<file path="src/rtl/div_unit_if.sv">
// Handshake and result bundle between the control FSM (master) and the divider (slave).
// Operands and start travel to the divider; results and status pulses come back.
interface div_unit_if #(parameter int WIDTH = 32);
    logic             start;
    logic             is_unsigned;
    logic [WIDTH-1:0] a;
    logic [WIDTH-1:0] b;
    logic [WIDTH-1:0] hi;
    logic [WIDTH-1:0] lo;
    logic             busy;
    logic             done;
    logic             div_zero;

    modport master (
        output start, is_unsigned, a, b,
        input  hi, lo, busy, done, div_zero
    );

    modport slave (
        input  start, is_unsigned, a, b,
        output hi, lo, busy, done, div_zero
    );
endinterface

</file>
<file path="src/rtl/div_unit.sv">
// Multicycle signed restoring divider (DIV: quotient->lo, remainder->hi); DIVU behind `DIV_UNSIGNED_EN.
// Latency: done pulses 33 clocks after the start edge; div_zero pulses 1 clock after start.
// Backpressure: none; start is ignored while busy, so the caller must wait for done/div_zero.
module div_unit #(
    parameter int WIDTH = 32
) (
    input  logic        clk,
    input  logic        reset,
    div_unit_if.slave   dif
);
    localparam int CW = $clog2(WIDTH);

    typedef enum logic [1:0] {IDLE, CALC, FIX} state_t;

    state_t           state, state_nxt;
    logic [CW-1:0]    count;
    logic [WIDTH-1:0] rem, quo, dvs;
    logic [WIDTH-1:0] hi_q, lo_q;
    logic             sign_q, sign_r;
    logic             busy_q, done_q, dz_q;

    logic             uns;
    logic             start_ok;
    logic [WIDTH-1:0] mag_a, mag_b;
    logic [WIDTH:0]   shifted;
    logic             trial_ok;
    logic [WIDTH-1:0] rem_nxt;

`ifdef DIV_UNSIGNED_EN
    assign uns = dif.is_unsigned;
`else
    assign uns = 1'b0;
`endif

    assign start_ok = dif.start && (dif.b != '0);
    assign mag_a    = (!uns && dif.a[WIDTH-1]) ? -dif.a : dif.a;
    assign mag_b    = (!uns && dif.b[WIDTH-1]) ? -dif.b : dif.b;

    // Shifted remainder can reach WIDTH+1 bits for unsigned divisors near 2^WIDTH;
    // when the trial succeeds the true difference always fits back into WIDTH bits.
    assign shifted  = {rem, quo[WIDTH-1]};
    assign trial_ok = shifted >= {1'b0, dvs};
    assign rem_nxt  = trial_ok ? (shifted[WIDTH-1:0] - dvs) : shifted[WIDTH-1:0];

    always_ff @(posedge clk) begin
        if (reset) state <= IDLE;
        else       state <= state_nxt;
    end

    always_comb begin
        state_nxt = state;
        case (state)
            IDLE:    if (start_ok) state_nxt = CALC;
            CALC:    if (count == CW'(WIDTH - 1)) state_nxt = FIX;
            FIX:     state_nxt = IDLE;
            default: state_nxt = IDLE;
        endcase
    end

    always_ff @(posedge clk) begin
        if (reset) begin
            count  <= '0;
            rem    <= '0;
            quo    <= '0;
            dvs    <= '0;
            hi_q   <= '0;
            lo_q   <= '0;
            sign_q <= 1'b0;
            sign_r <= 1'b0;
            busy_q <= 1'b0;
            done_q <= 1'b0;
            dz_q   <= 1'b0;
        end else begin
            done_q <= 1'b0;
            dz_q   <= 1'b0;
            case (state)
                IDLE: begin
                    if (dif.start && (dif.b == '0)) begin
                        dz_q <= 1'b1;
                    end else if (start_ok) begin
                        quo    <= mag_a;
                        dvs    <= mag_b;
                        sign_q <= !uns && (dif.a[WIDTH-1] ^ dif.b[WIDTH-1]);
                        sign_r <= !uns && dif.a[WIDTH-1];
                        rem    <= '0;
                        count  <= '0;
                        busy_q <= 1'b1;
                    end
                end
                CALC: begin
                    rem   <= rem_nxt;
                    quo   <= {quo[WIDTH-2:0], trial_ok};
                    count <= count + 1'b1;
                end
                FIX: begin
                    lo_q   <= sign_q ? -quo : quo;
                    hi_q   <= sign_r ? -rem : rem;
                    done_q <= 1'b1;
                    busy_q <= 1'b0;
                end
                default: ;
            endcase
        end
    end

    assign dif.hi       = hi_q;
    assign dif.lo       = lo_q;
    assign dif.busy     = busy_q;
    assign dif.done     = done_q;
    assign dif.div_zero = dz_q;
endmodule

</file>
<file path="src/flat_wrapper.sv">
// flat-port wrapper written by rule: the top's interface ports become plain ports
module div_unit_flat 
#(
    parameter int WIDTH = 32
)
  (clk, reset, dif_start, dif_is_unsigned, dif_a, dif_b, dif_hi, dif_lo, dif_busy, dif_done, dif_div_zero);
  div_unit_if #(.WIDTH(WIDTH)) dif_i ();
  input  logic clk;
  input  logic reset;
  input wire logic [$bits(dif_i.start)-1:0] dif_start;
  input wire logic [$bits(dif_i.is_unsigned)-1:0] dif_is_unsigned;
  input wire logic [$bits(dif_i.a)-1:0] dif_a;
  input wire logic [$bits(dif_i.b)-1:0] dif_b;
  output wire logic [$bits(dif_i.hi)-1:0] dif_hi;
  output wire logic [$bits(dif_i.lo)-1:0] dif_lo;
  output wire logic [$bits(dif_i.busy)-1:0] dif_busy;
  output wire logic [$bits(dif_i.done)-1:0] dif_done;
  output wire logic [$bits(dif_i.div_zero)-1:0] dif_div_zero;
  assign dif_i.start = dif_start;
  assign dif_i.is_unsigned = dif_is_unsigned;
  assign dif_i.a = dif_a;
  assign dif_i.b = dif_b;
  assign dif_hi = dif_i.hi;
  assign dif_lo = dif_i.lo;
  assign dif_busy = dif_i.busy;
  assign dif_done = dif_i.done;
  assign dif_div_zero = dif_i.div_zero;
  div_unit #(.WIDTH(WIDTH)) u_core (.clk(clk), .reset(reset), .dif(dif_i));
endmodule
</file>
<file path="config.mk">
export PLATFORM = ihp-sg13g2
export DESIGN_NAME = div_unit_flat
export DESIGN_NICKNAME = d
export VERILOG_FILES = /design/src/rtl/div_unit_if.sv /design/src/rtl/div_unit.sv /design/src/flat_wrapper.sv
export SDC_FILE = /design/constraint.sdc
export NUM_CORES = 1
export LEC_CHECK = 0
export BUFFER_PORTS_ARGS = -buffer_cell sg13g2_buf_4
export CAP_MARGIN = 10
export CORE_UTILIZATION = 45
export CTS_BUF_LIST = sg13g2_buf_4 sg13g2_buf_8 sg13g2_buf_16
export DETAILED_ROUTE_END_ITERATION = 6
export PLACE_DENSITY = 0.68
export REMOVE_ABC_BUFFERS = 1
export SLEW_MARGIN = 10
export SYNTH_ARGS = -nofsm -noshare
export SYNTH_HDL_FRONTEND = slang
export SYNTH_SLANG_ARGS = --single-unit
</file>
<file path="constraint.sdc">
create_clock -name clk -period 2.99 [get_ports clk]
set_input_delay 0.598 -clock clk [delete_from_list [all_inputs] [get_ports clk]]
set_output_delay 0.598 -clock clk [all_outputs]
set_load 0.01 [all_outputs]
</file>
==> impl_results.md, run 1 <==
* CTS Buf Count at 49
* Crit end category: flip-flop
* Metal2 WL at 23,500 um
* I/O Buffers at 133
* R2R Path End: u_core.rem[14]$_SDFFE_PP0P_
* Post-synth cell types at 36
* Maximum VDD drop at 0.00461 V
* CP bufs+invs at 2
* Largest family of logic cells by synthesized area: simple AND/OR/NAND/NOR gates
* Worst slew pin tran at 0.434 ns
* Design area at 26,200 um^2
* Worst-path clk slew at 0.03 ns
* Max-fanout violation count at 1
* Fmax at 365 MHz
* Share of the yosys chip area belonging to registers at 38.9%
* Failing checks: max-fanout violations
* Hold buffer count at cts at 0
* Mean Syn Cell Area at 13.8 um^2
* Metal3 Wirelength at 20,800 um
* Max clock buf depth at 3
* Hold Fails Final Rpt at 0
* Clk root buf: buf_8
* Die Span Y at 254 um
* Pre-CTS setup slack at -0.00605 ns
* Compound-gate portion of the synthesized area at 12.4%
* Initial antenna violation count at 0
* Post-synth top area share at 38.9%
* Synthesized instance count at 1,567
* CP Launch Point: u_core.quo[31]$_SDFFE_PP0P_
* Die Area at 64,700 um^2
* Final Wtd Congestion at 0.537
* Post-synthesis register bit count at 172
* Core Area at 47,200 um^2
* Final min period at 2.74 ns
* Max_cap viols at 0
* Critical-path cell list: nor2b_1 > a221oi_1 > o21ai_1 > a21o_1 > a21o_2 > nand4_1 > nand4_1 > nand4_1 > o21ai_1 > buf_2 > buf_1 > or3_1 > a21o_1 > nand4_1
* Most used cell, CP: nand4_1
* Clk Latency, worst-skew pair at 0.37 ns
* CP Data Arrival Time at 2.97 ns
* Period utilization at 91.5%
* Largest net degree at the start of global routing at 17
* Top_reg_cell synth: dfrbpq_1
* Vias in the first global route at 11,000
* Horiz. Die Dim at 254 um
* Worst R2R Setup Slack at 0.25 ns
* Vias at 11,000
* Max incr delay on CP at 0.23 ns
* Antenna-violating nets left at 0
* Post-DP HPWL at 36,000 um
* Synth warnings at 1
* RSZ-0062 raised after global routing: false
* IO Count at 135
* DR WL Metal4 at 1160 um
* GRT Overall Usage at 9.18%
* Post-Synthesis Cell Area at 21,700 um^2
* Simple-gate portion of the synthesized area at 29.6%
* R2r startpoint: u_core.quo[31]$_SDFFE_PP0P_
* Layout Utilization at 55.6%
* First-pass GRT wire length at 70,800 um
* Worst hold slack at 0.284 ns
* CP Max Fanout at 8
* Area after DPL at 24,600 um^2
* Mux share of post-synthesis cell area at 0%
* Hold Path Class: flip-flop to flip-flop
* Reg2reg path depth at 14
* 1st-iter DRT viols at 415
* Largest area contributor in the netlist: dfrbpq_1
* Fin. max-slew vios at 0
* Num rows at 57
* Syn-to-layout area delta at 21.0%
* Drt pass-1 iters at 4
* Crit path depth at 14
* Initial core utilization at 45.9%
* Power Total at 6.39 mW
* Wire per inst at 23.6 um
* Kind of critical path: flip-flop to flip-flop
* WP data required at 3.23 ns
* Critical path startpoint category: flip-flop
* Leakage power at 1450 nW
* # DRC at 0
* Slowest stage cell, crit path: dfrbpq_1
* # H-tree levels at 5
* Setup violators final at 0
* Setup ws final at 0.253 ns
* Vias/cell at 5.69
* Overall routed net length at 45,500 um
* Crit path max-delay family: compound AO/OA/AOI/OAI gates
* Fraction of layout cells with a size suffix above 1 at 10.9%
* Count leader, synth: nor2_1
* Worst Setup EP: u_core.rem[14]$_SDFFE_PP0P_
* CTS tree: done
* Tapcells at 0
* Slew headroom at 82.7%
* Final nets at 1,982
* Skew final at 0.00842 ns
* Run status: finished with violations
* Area contributors post-synth: dfrbpq_1, xnor2_1, nor2_1
* Clock sinks at 172
* Diode count at 0
* Cell Pwr Density at 244 nW/um^2
* XOR/XNOR share of the synthesized area at 12.1%
* Top post-synthesis cells by count: nor2_1, dfrbpq_1, nand2_1, xnor2_1, o21ai_1
* Total gr overflow at 0
[through the flow]
stage	std cells	TNS, ns
after floorplan	1595	-16.10
after global placement	1860	0
after detailed placement	1860	-0.0114
after CTS	1921	0
after global routing	1924	0
final	1924	0
[cell usage in the layout, fill, tap and decap left out, drive strengths merged, types with 34 or more instances in the layout]
cell type,synthesis,final
a21oi,98,98
buf,143,317
dfrbpq,172,172
inv,52,64
nand2,167,167
nand2b,49,49
nand4,34,34
nor2,245,245
nor2b,37,37
nor3,80,80
o21ai,122,122
tiehi,1,172
xnor2,143,143
xor2,38,38
[worst min-delay path, delay by kind of cell, from the launching register on]
family	cells	cell delay, ns
DFF	1	0.18
and+or+nand+nor	1	0.04
AOI/OAI and AO/OA	1	0.04
[worst min path at each step]
stage	startpoint	to	slack, ns	depth (start not counted)
floorplan	u_core.count[4]$_SDFFE_PP0P_	u_core.state[1]$_SDFFE_PP0P_	0.27	2
global placement	u_core.dif.hi[31]$_SDFFE_PP0P_	u_core.dif.hi[31]$_SDFFE_PP0P_	0.28	2
detailed placement	u_core.dif.lo[31]$_SDFFE_PP0P_	u_core.dif.lo[31]$_SDFFE_PP0P_	0.28	2
CTS	u_core.dif.lo[31]$_SDFFE_PP0P_	u_core.dif.lo[31]$_SDFFE_PP0P_	0.29	2
global route	u_core.dif.lo[31]$_SDFFE_PP0P_	u_core.dif.lo[31]$_SDFFE_PP0P_	0.31	2
finish	u_core.dif.lo[31]$_SDFFE_PP0P_	u_core.dif.lo[31]$_SDFFE_PP0P_	0.28	2
[layout make-up]
cell class / instances / area, um^2
Sequential cell: 172 / 8430
Clock inverter: 12 / 65.3
Timing Repair Buffer: 268 / 2960
Clock buffer: 49 / 1500
Inverter: 52 / 283
Fill cell: 2668 / 20900
Multi-Input combinational cell: 1199 / 11700
Tie cell: 172 / 1250
[cell families after synthesis]
family                 Yosys count
buffers and inverters          195
flip-flops                     172
AO/OA/AOI/OAI                  275
AND/OR/NAND/NOR                743
XOR/XNOR                       181
other                            1
[timing repair]
action | CTS | global route
gates resized for setup | 0 | 1
setup buffers | 0 | 3
setup endpoints to repair | 0 | 3
[layer usage]
layer	part of all wire, %	track usage (%)	vias up
Metal1	-	-	5866
Metal2	52	21.9	4892
Metal3	46	15.3	194
Metal4	2.6	0.221	0
Metal5	0	0	-
[flip-flops by register name, indices dropped and copies added (netlist names)]
signal,cells
u_core.dif.busy,1
u_core.dif.div_zero,1
u_core.sign_q,1
u_core.dvs,32
u_core.sign_r,1
u_core.dif.hi,32
u_core.rem,32
u_core.state,2
u_core.dif.done,1
u_core.quo,32
u_core.count,5
u_core.dif.lo,32
[power by group]
group          total (mW)  internal (mW)  switching (mW)
Clock                2.38           1.60           0.783
Combinational       0.723          0.311           0.412
Sequential           3.28           3.21          0.0693
Total                6.39           5.12            1.26
Power figures use the tool's default switching activity.
==> run 2, diff against run 1 <==
--- a/config.mk
+++ b/config.mk
@@ -5,7 +5,7 @@
 export SDC_FILE = /design/constraint.sdc
 export NUM_CORES = 1
 export LEC_CHECK = 0
-export BUFFER_PORTS_ARGS = -buffer_cell sg13g2_buf_4
+export BUFFER_PORTS_ARGS = -buffer_cell sg13g2_buf_2
 export CAP_MARGIN = 10
 export CORE_UTILIZATION = 45
 export CTS_BUF_LIST = sg13g2_buf_4 sg13g2_buf_8 sg13g2_buf_16
==> run 2 against run 1 <==
  * The run still ends with max-fanout violations unresolved
  * Wire length up 0.74%
  * Cell area shrank 2.6%
  * Sequential share of layout area increased by 0.85 points
  * Maximum frequency grew 2.9%
  * Non-clock buffer count grew 1
  * Highest routed layer unchanged
==> impl_results.md, run 2 (synthesized netlist as in run 1, its figures left out) <==
* Run status: finished with violations
* Failing checks: max-fanout violations
* Hold buffer count at cts at 0 (unchanged)
* CP Max Fanout at 8 (unchanged)
* Area after DPL at 24,000 um^2 (-2.7%)
* I/O Buffers at 133 (unchanged)
* Max clock buf depth at 3 (unchanged)
* Leakage power at 1460 nW (+0.70%)
* Critical path startpoint category: flip-flop
* # H-tree levels at 5 (unchanged)
* Most common cell after layout, fill and taps aside: nor2_1
* Diode count at 0 (unchanged)
* Hold Fails Final Rpt at 0 (unchanged)
* Antenna-violating nets left at 0 (unchanged)
* Power Total at 6.38 mW (-0.15%)
* Vias at 11,000 (+0.59%)
* Hold Path Class: flip-flop to flip-flop
* WP data required at 3.23 ns (about the same)
* Overall routed net length at 45,800 um (+0.74%)
* Initial antenna violation count at 0 (unchanged)
* Fmax at 376 MHz (+2.9%)
* IO Count at 135 (unchanged)
* Syn-to-layout area delta at 17.9%
* Maximum VDD drop at 0.00603 V (+31%)
* Skew final at 0.00936 ns (+0.000933 ns)
* Slowest stage cell, crit path: o21ai_1
* Max-fanout violation count at 1 (unchanged)
* GRT Overall Usage at 9.24% (+0.063 points)
* Horiz. Die Dim at 254 um (unchanged)
* Setup violators final at 0 (unchanged)
* DR WL Metal4 at 1420 um (+22%)
* Design area at 25,500 um^2 (-2.6%)
* Core Area at 47,200 um^2 (unchanged)
* CTS tree: done
* # DRC at 0 (unchanged)
* CTS Buf Count at 49 (unchanged)
* Drt pass-1 iters at 5 (+1)
* Post-DP HPWL at 36,300 um (+0.77%)
* Initial core utilization at 45.9% (unchanged)
* Die Span Y at 254 um (unchanged)
* Largest net degree at the start of global routing at 17 (unchanged)
* TNS Setup at 0 ns (unchanged)
* Final nets at 1,983 (+0.050%)
* Worst slew pin tran at 0.441 ns (+0.00732 ns)
* Kind of critical path: flip-flop to flip-flop
* Wire per inst at 23.8 um (+0.69%)
* Num rows at 57 (unchanged)
* Tapcells at 0 (unchanged)
* Final min period at 2.66 ns (-0.0768 ns)
* Final Wtd Congestion at 0.546 (+1.6%)
* Slew headroom at 82.4% (-0.29 points)
* Fraction of layout cells with a size suffix above 1 at 11.1% (+0.25 points)
* Clock sinks at 172 (unchanged)
* Max incr delay on CP at 0.24 ns (about the same)
* Total gr overflow at 0 (unchanged)
* First-pass GRT wire length at 71,600 um (+1.1%)
* Clk Latency, worst-skew pair at 0.38 ns (about the same)
* Worst-path clk slew at 0.03 ns (about the same)
* CP bufs+invs at 3 (+1)
* 1st-iter DRT viols at 513 (+24%)
* Crit path max-delay family: compound AO/OA/AOI/OAI gates
* Clk root buf: buf_8
* Vias/cell at 5.72 (+0.54%)
* Critical-path cell list: nor2b_1 > a221oi_1 > o21ai_1 > a21o_1 > a21o_2 > nand4_1 > nand4_1 > nand4_1 > o21ai_1 > buf_8 > buf_2 > buf_1 > nor2_1 > xnor2_1 > o21ai_1
* Most frequent cells in the layout: nor2_1, dfrbpq_1, tiehi
* Fin. max-slew vios at 0 (unchanged)
* Period utilization at 89.0% (-2.6 points)
* Vias in the first global route at 11,100 (+0.33%)
* Max_cap viols at 0 (unchanged)
* Metal3 Wirelength at 20,600 um (-0.85%)
* RSZ-0062 raised after global routing: false
* Crit end category: flip-flop
* Metal2 WL at 23,800 um (+1.1%)
* # fillers at 2,792 (+4.6%)
* Die Area at 64,700 um^2 (unchanged)
* Cell Pwr Density at 250 nW/um^2 (+2.5%)
* CP Data Arrival Time at 2.90 ns (-0.07 ns)
[run 2: cell count changes in the layout (fill, tap and decap cells not counted)]
cell	change
buf_1	-4
buf_2	+135
buf_4	-132
buf_8	+2
[run 2: per-layer routing]
layer,global-route usage [%],vias up,part of all wire (%)
Metal5,0,-,0
Metal4,0.181,0,3.1
Metal3,15.1,230,45
Metal2,22.5,4909,52
Metal1,-,5878,-
[run 2: layout make-up]
type / count / area, um^2 / area share [%]
tie: 172 / 1250 / 4.89
inverter: 52 / 283 / 1.11
multi-input combinational: 1199 / 11700 / 45.9
clock buffer: 49 / 1500 / 5.89
clock inverter: 12 / 65.3 / 0.256
timing repair buffer: 269 / 2290 / 8.97
sequential: 172 / 8430 / 33.0
[run 2: metrics by stage]
| stage | hold WS (ns) | utilization (%) | setup WS (ns) | instances |
|---|---|---|---|---|
| finish | 0.280 | 54.2 | 0.330 | 1925 |
| detailed placement | 0.278 | 50.8 | -0.0232 | 1863 |
| floorplan | 0.274 | - | -0.481 | 1595 |
| CTS | 0.285 | 54.1 | 0.253 | 1924 |
| global route | 0.306 | 54.2 | 0.0714 | 1925 |
| global placement | 0.275 | 50.8 | 0.00124 | 1863 |
[run 2: worst register-to-register path, stage by stage, from the launching register on]
cell and delay, ns:
dfrbpq_1 0.23, nor2b_1 0.16, a221oi_1 0.16, o21ai_1 0.24, a21o_1 0.24, a21o_2 0.20
nand4_1 0.16, nand4_1 0.09, nand4_1 0.18, o21ai_1 0.18, buf_8 0.12, buf_2 0.14
buf_1 0.15, nor2_1 0.07, xnor2_1 0.10, o21ai_1 0.11
[run 2: repair_timing]
item	in CTS	in global routing
resized for setup	0	1
setup buffers	0	1
endpoints found under the setup margin	0	1
[run 2: final timing paths]
| kind | depth (start not counted) | slack, ns | to | startpoint |
|---|---|---|---|---|
| min reg2reg | 2 | 0.28 | u_core.dif.lo[31]$_SDFFE_PP0P_ | u_core.dif.lo[31]$_SDFFE_PP0P_ |
| max reg2reg | 15 | 0.33 | u_core.rem[8]$_SDFFE_PP0P_ | u_core.quo[31]$_SDFFE_PP0P_ |
| max | 15 | 0.33 | u_core.rem[8]$_SDFFE_PP0P_ | u_core.quo[31]$_SDFFE_PP0P_ |
| min | 2 | 0.28 | u_core.dif.lo[31]$_SDFFE_PP0P_ | u_core.dif.lo[31]$_SDFFE_PP0P_ |
[run 2: power by group]
part / switching, mW / internal (mW)
Sequential: 0.0702 / 3.21
Clock: 0.785 / 1.60
Combinational: 0.414 / 0.296
Total: 1.27 / 5.11
==> run 3, diff against run 2 <==
--- a/config.mk
+++ b/config.mk
@@ -9,7 +9,9 @@
 export CAP_MARGIN = 10
 export CORE_UTILIZATION = 45
 export CTS_BUF_LIST = sg13g2_buf_4 sg13g2_buf_8 sg13g2_buf_16
+export CTS_CLUSTER_SIZE = 7
 export DETAILED_ROUTE_END_ITERATION = 6
+export GPL_TIMING_DRIVEN = 0
 export PLACE_DENSITY = 0.68
 export REMOVE_ABC_BUFFERS = 1
 export SLEW_MARGIN = 10
==> run 3 against run 2 <==
  * The flow still finishes with violations (max-fanout violations)
  * Critical path depth up 2
  * Core utilization about the same
  * Via count up 1.1%
  * First-iteration DRC count up 18%
  * Clock-buffer cell count unchanged
  * Cell area about the same
  * Sequential share of layout area about the same
  * Hold slack worse by 0.0020 ns
==> impl_results.md, run 3 (synthesized netlist as in run 1, its figures left out) <==
* Slew headroom at 86.9% (+4.4 points)
* Diode count at 0 (unchanged)
* Core Area at 47,200 um^2 (unchanged)
* Most frequent cells in the layout: nor2_1, dfrbpq_1, tiehi
* R2R Path End: u_core.rem[30]$_SDFFE_PP0P_
* Fin. max-slew vios at 0 (unchanged)
* CP Launch Point: dif_b[0]
* Clock sinks at 172 (unchanged)
* Leakage power at 1470 nW (+0.49%)
* Wire per inst at 25.5 um (+7.3%)
* R2r startpoint: u_core.rem[11]$_SDFFE_PP0P_
* Max_cap viols at 0 (unchanged)
* Initial core utilization at 45.9% (unchanged)
* Final nets at 1,988 (+0.25%)
* IO Count at 135 (unchanged)
* Max-fanout violation count at 1 (unchanged)
* Kind of critical path: input port to flip-flop
* Die Area at 64,700 um^2 (unchanged)
* Setup violators final at 0 (unchanged)
* Hold buffer count at cts at 0 (unchanged)
* Hold Path Class: flip-flop to flip-flop
* Worst R2R Setup Slack at 0.24 ns (-0.09 ns)
* Final Wtd Congestion at 0.536 (-1.8%)
* Period utilization at 94.3% (+5.3 points)
* Fraction of layout cells with a size suffix above 1 at 11.2% (+0.13 points)
* CP Max Fanout at 8 (unchanged)
* Clk root buf: buf_8
* # H-tree levels at 5 (unchanged)
* 1st-iter DRT viols at 605 (+18%)
* Num rows at 57 (unchanged)
* Overall routed net length at 49,300 um (+7.6%)
* Initial antenna violation count at 0 (unchanged)
* First-pass GRT wire length at 76,300 um (+6.5%)
* Failing checks: max-fanout violations
* Worst Setup EP: u_core.quo[13]$_SDFFE_PP0P_
* Drt pass-1 iters at 4 (-1)
* Max clock buf depth at 3 (unchanged)
* # DRC at 0 (unchanged)
* Die Span Y at 254 um (unchanged)
* Area after DPL at 23,800 um^2 (-0.52%)
* Vias/cell at 5.77 (+0.84%)
* TNS Setup at 0 ns (unchanged)
* Worst slew pin tran at 0.329 ns (-0.112 ns)
* CTS Buf Count at 49 (unchanged)
* Run status: finished with violations
* Power Total at 6.38 mW (about the same)
* Critical path startpoint category: input port
* Post-DP HPWL at 38,900 um (+7.3%)
* Total gr overflow at 0 (unchanged)
* Hold Fails Final Rpt at 0 (unchanged)
* Tapcells at 0 (unchanged)
* CP Data Arrival Time at 3.07 ns (+0.17 ns)
* Horiz. Die Dim at 254 um (unchanged)
* Reg2reg path depth at 16 (+1)
* Syn-to-layout area delta at 17.8% (about the same)
* CTS tree: done
* Crit end category: flip-flop
* Largest net degree at the start of global routing at 17 (unchanged)
* Final min period at 2.82 ns (+0.159 ns)
* Maximum VDD drop at 0.00579 V (-3.9%)
* Most common cell after layout, fill and taps aside: nor2_1
* Clk Latency, worst-skew pair at 0.37 ns (about the same)
* Cell Pwr Density at 250 nW/um^2 (+0.14%)
* GRT Overall Usage at 10.0% (+0.76 points)
* WP data required at 3.24 ns (about the same)
* Worst hold slack at 0.278 ns (-0.00199 ns)
* Design area at 25,500 um^2 (about the same)
* I/O Buffers at 133 (unchanged)
* Antenna-violating nets left at 0 (unchanged)
* Vias in the first global route at 11,400 (+3.5%)
* Skew final at 0.00839 ns (-0.000969 ns)
* Vias at 11,100 (+1.1%)
* Fmax at 355 MHz (-5.6%)
* Worst-path clk slew at 0.03 ns (about the same)
* RSZ-0062 raised after global routing: false
==> run 3: changes by cell type in the layout (fill, tap and decap cells not counted), sizes merged <==
cell  change
buf       +5
==> run 3: cell type report <==
class	instances	area, um^2
fillers	2757	21600
multi-input cells	1199	11700
flip-flops and latches	172	8430
repair buffers	274	2260
clock buffers	49	1500
tie cells	172	1250
inverters	52	283
clock inverters	12	65.3
==> run 3: report_power, final <==
part | switching (mW) | internal (mW)
clock network | 0.786 | 1.60
logic | 0.429 | 0.289
registers | 0.0659 | 3.21
==> run 3: routing by layer <==
metal	vias up	share of wire, %	GRT usage [%]	wire, um
Metal1	5889	-	-	-
Metal2	4981	51	23.8	25100
Metal4	2	4.5	0.776	2230
Metal3	266	45	16.2	21900
Metal5	-	0.035	0	17
==> run 3: repair_timing <==
action                     in CTS  in global routing
setup buffers                   4                  6
pin swaps                       2                  4
gates resized for setup         0                 15
setup endpoints to repair      89                 69
==> run 3: worst max-delay path, stage by stage <==
cell and delay [ns]:
buf_2 0.08, or4_1 0.27, nor4_2 0.14, buf_2 0.14, nand4_1 0.20, nor4_2 0.15, buf_2 0.14, nand3b_1 0.11
nand3b_1 0.20, nor2_2 0.12, nor2_1 0.07, buf_2 0.15, buf_2 0.16, buf_1 0.18, buf_2 0.16, a22oi_1 0.10
a21oi_1 0.08
==> run 3: worst min-delay path by stage <==
stage	slack [ns]	start	cells after the start	end
2_1_floorplan	0.27	u_core.count[4]$_SDFFE_PP0P_	2	u_core.state[1]$_SDFFE_PP0P_
3_3_place_gp	0.28	u_core.dif.hi[31]$_SDFFE_PP0P_	2	u_core.dif.hi[31]$_SDFFE_PP0P_
3_5_place_dp	0.27	u_core.rem[6]$_SDFFE_PP0P_	2	u_core.rem[6]$_SDFFE_PP0P_
4_1_cts	0.28	u_core.rem[6]$_SDFFE_PP0P_	2	u_core.rem[6]$_SDFFE_PP0P_
5_1_grt	0.30	u_core.rem[11]$_SDFFE_PP0P_	2	u_core.rem[11]$_SDFFE_PP0P_
6_report	0.28	u_core.rem[6]$_SDFFE_PP0P_	2	u_core.rem[6]$_SDFFE_PP0P_
==> run 3: through the flow <==
step / setup WS, ns / cells / utilization (%)
2_1_floorplan: -0.481 / 1595 / -
3_3_place_gp: -2.32 / 1728 / 48.5
3_5_place_dp: -0.824 / 1859 / 50.5
4_1_cts: 0.0153 / 1924 / 53.9
5_1_grt: 0.00518 / 1930 / 54.1
6_report: 0.171 / 1930 / 54.1
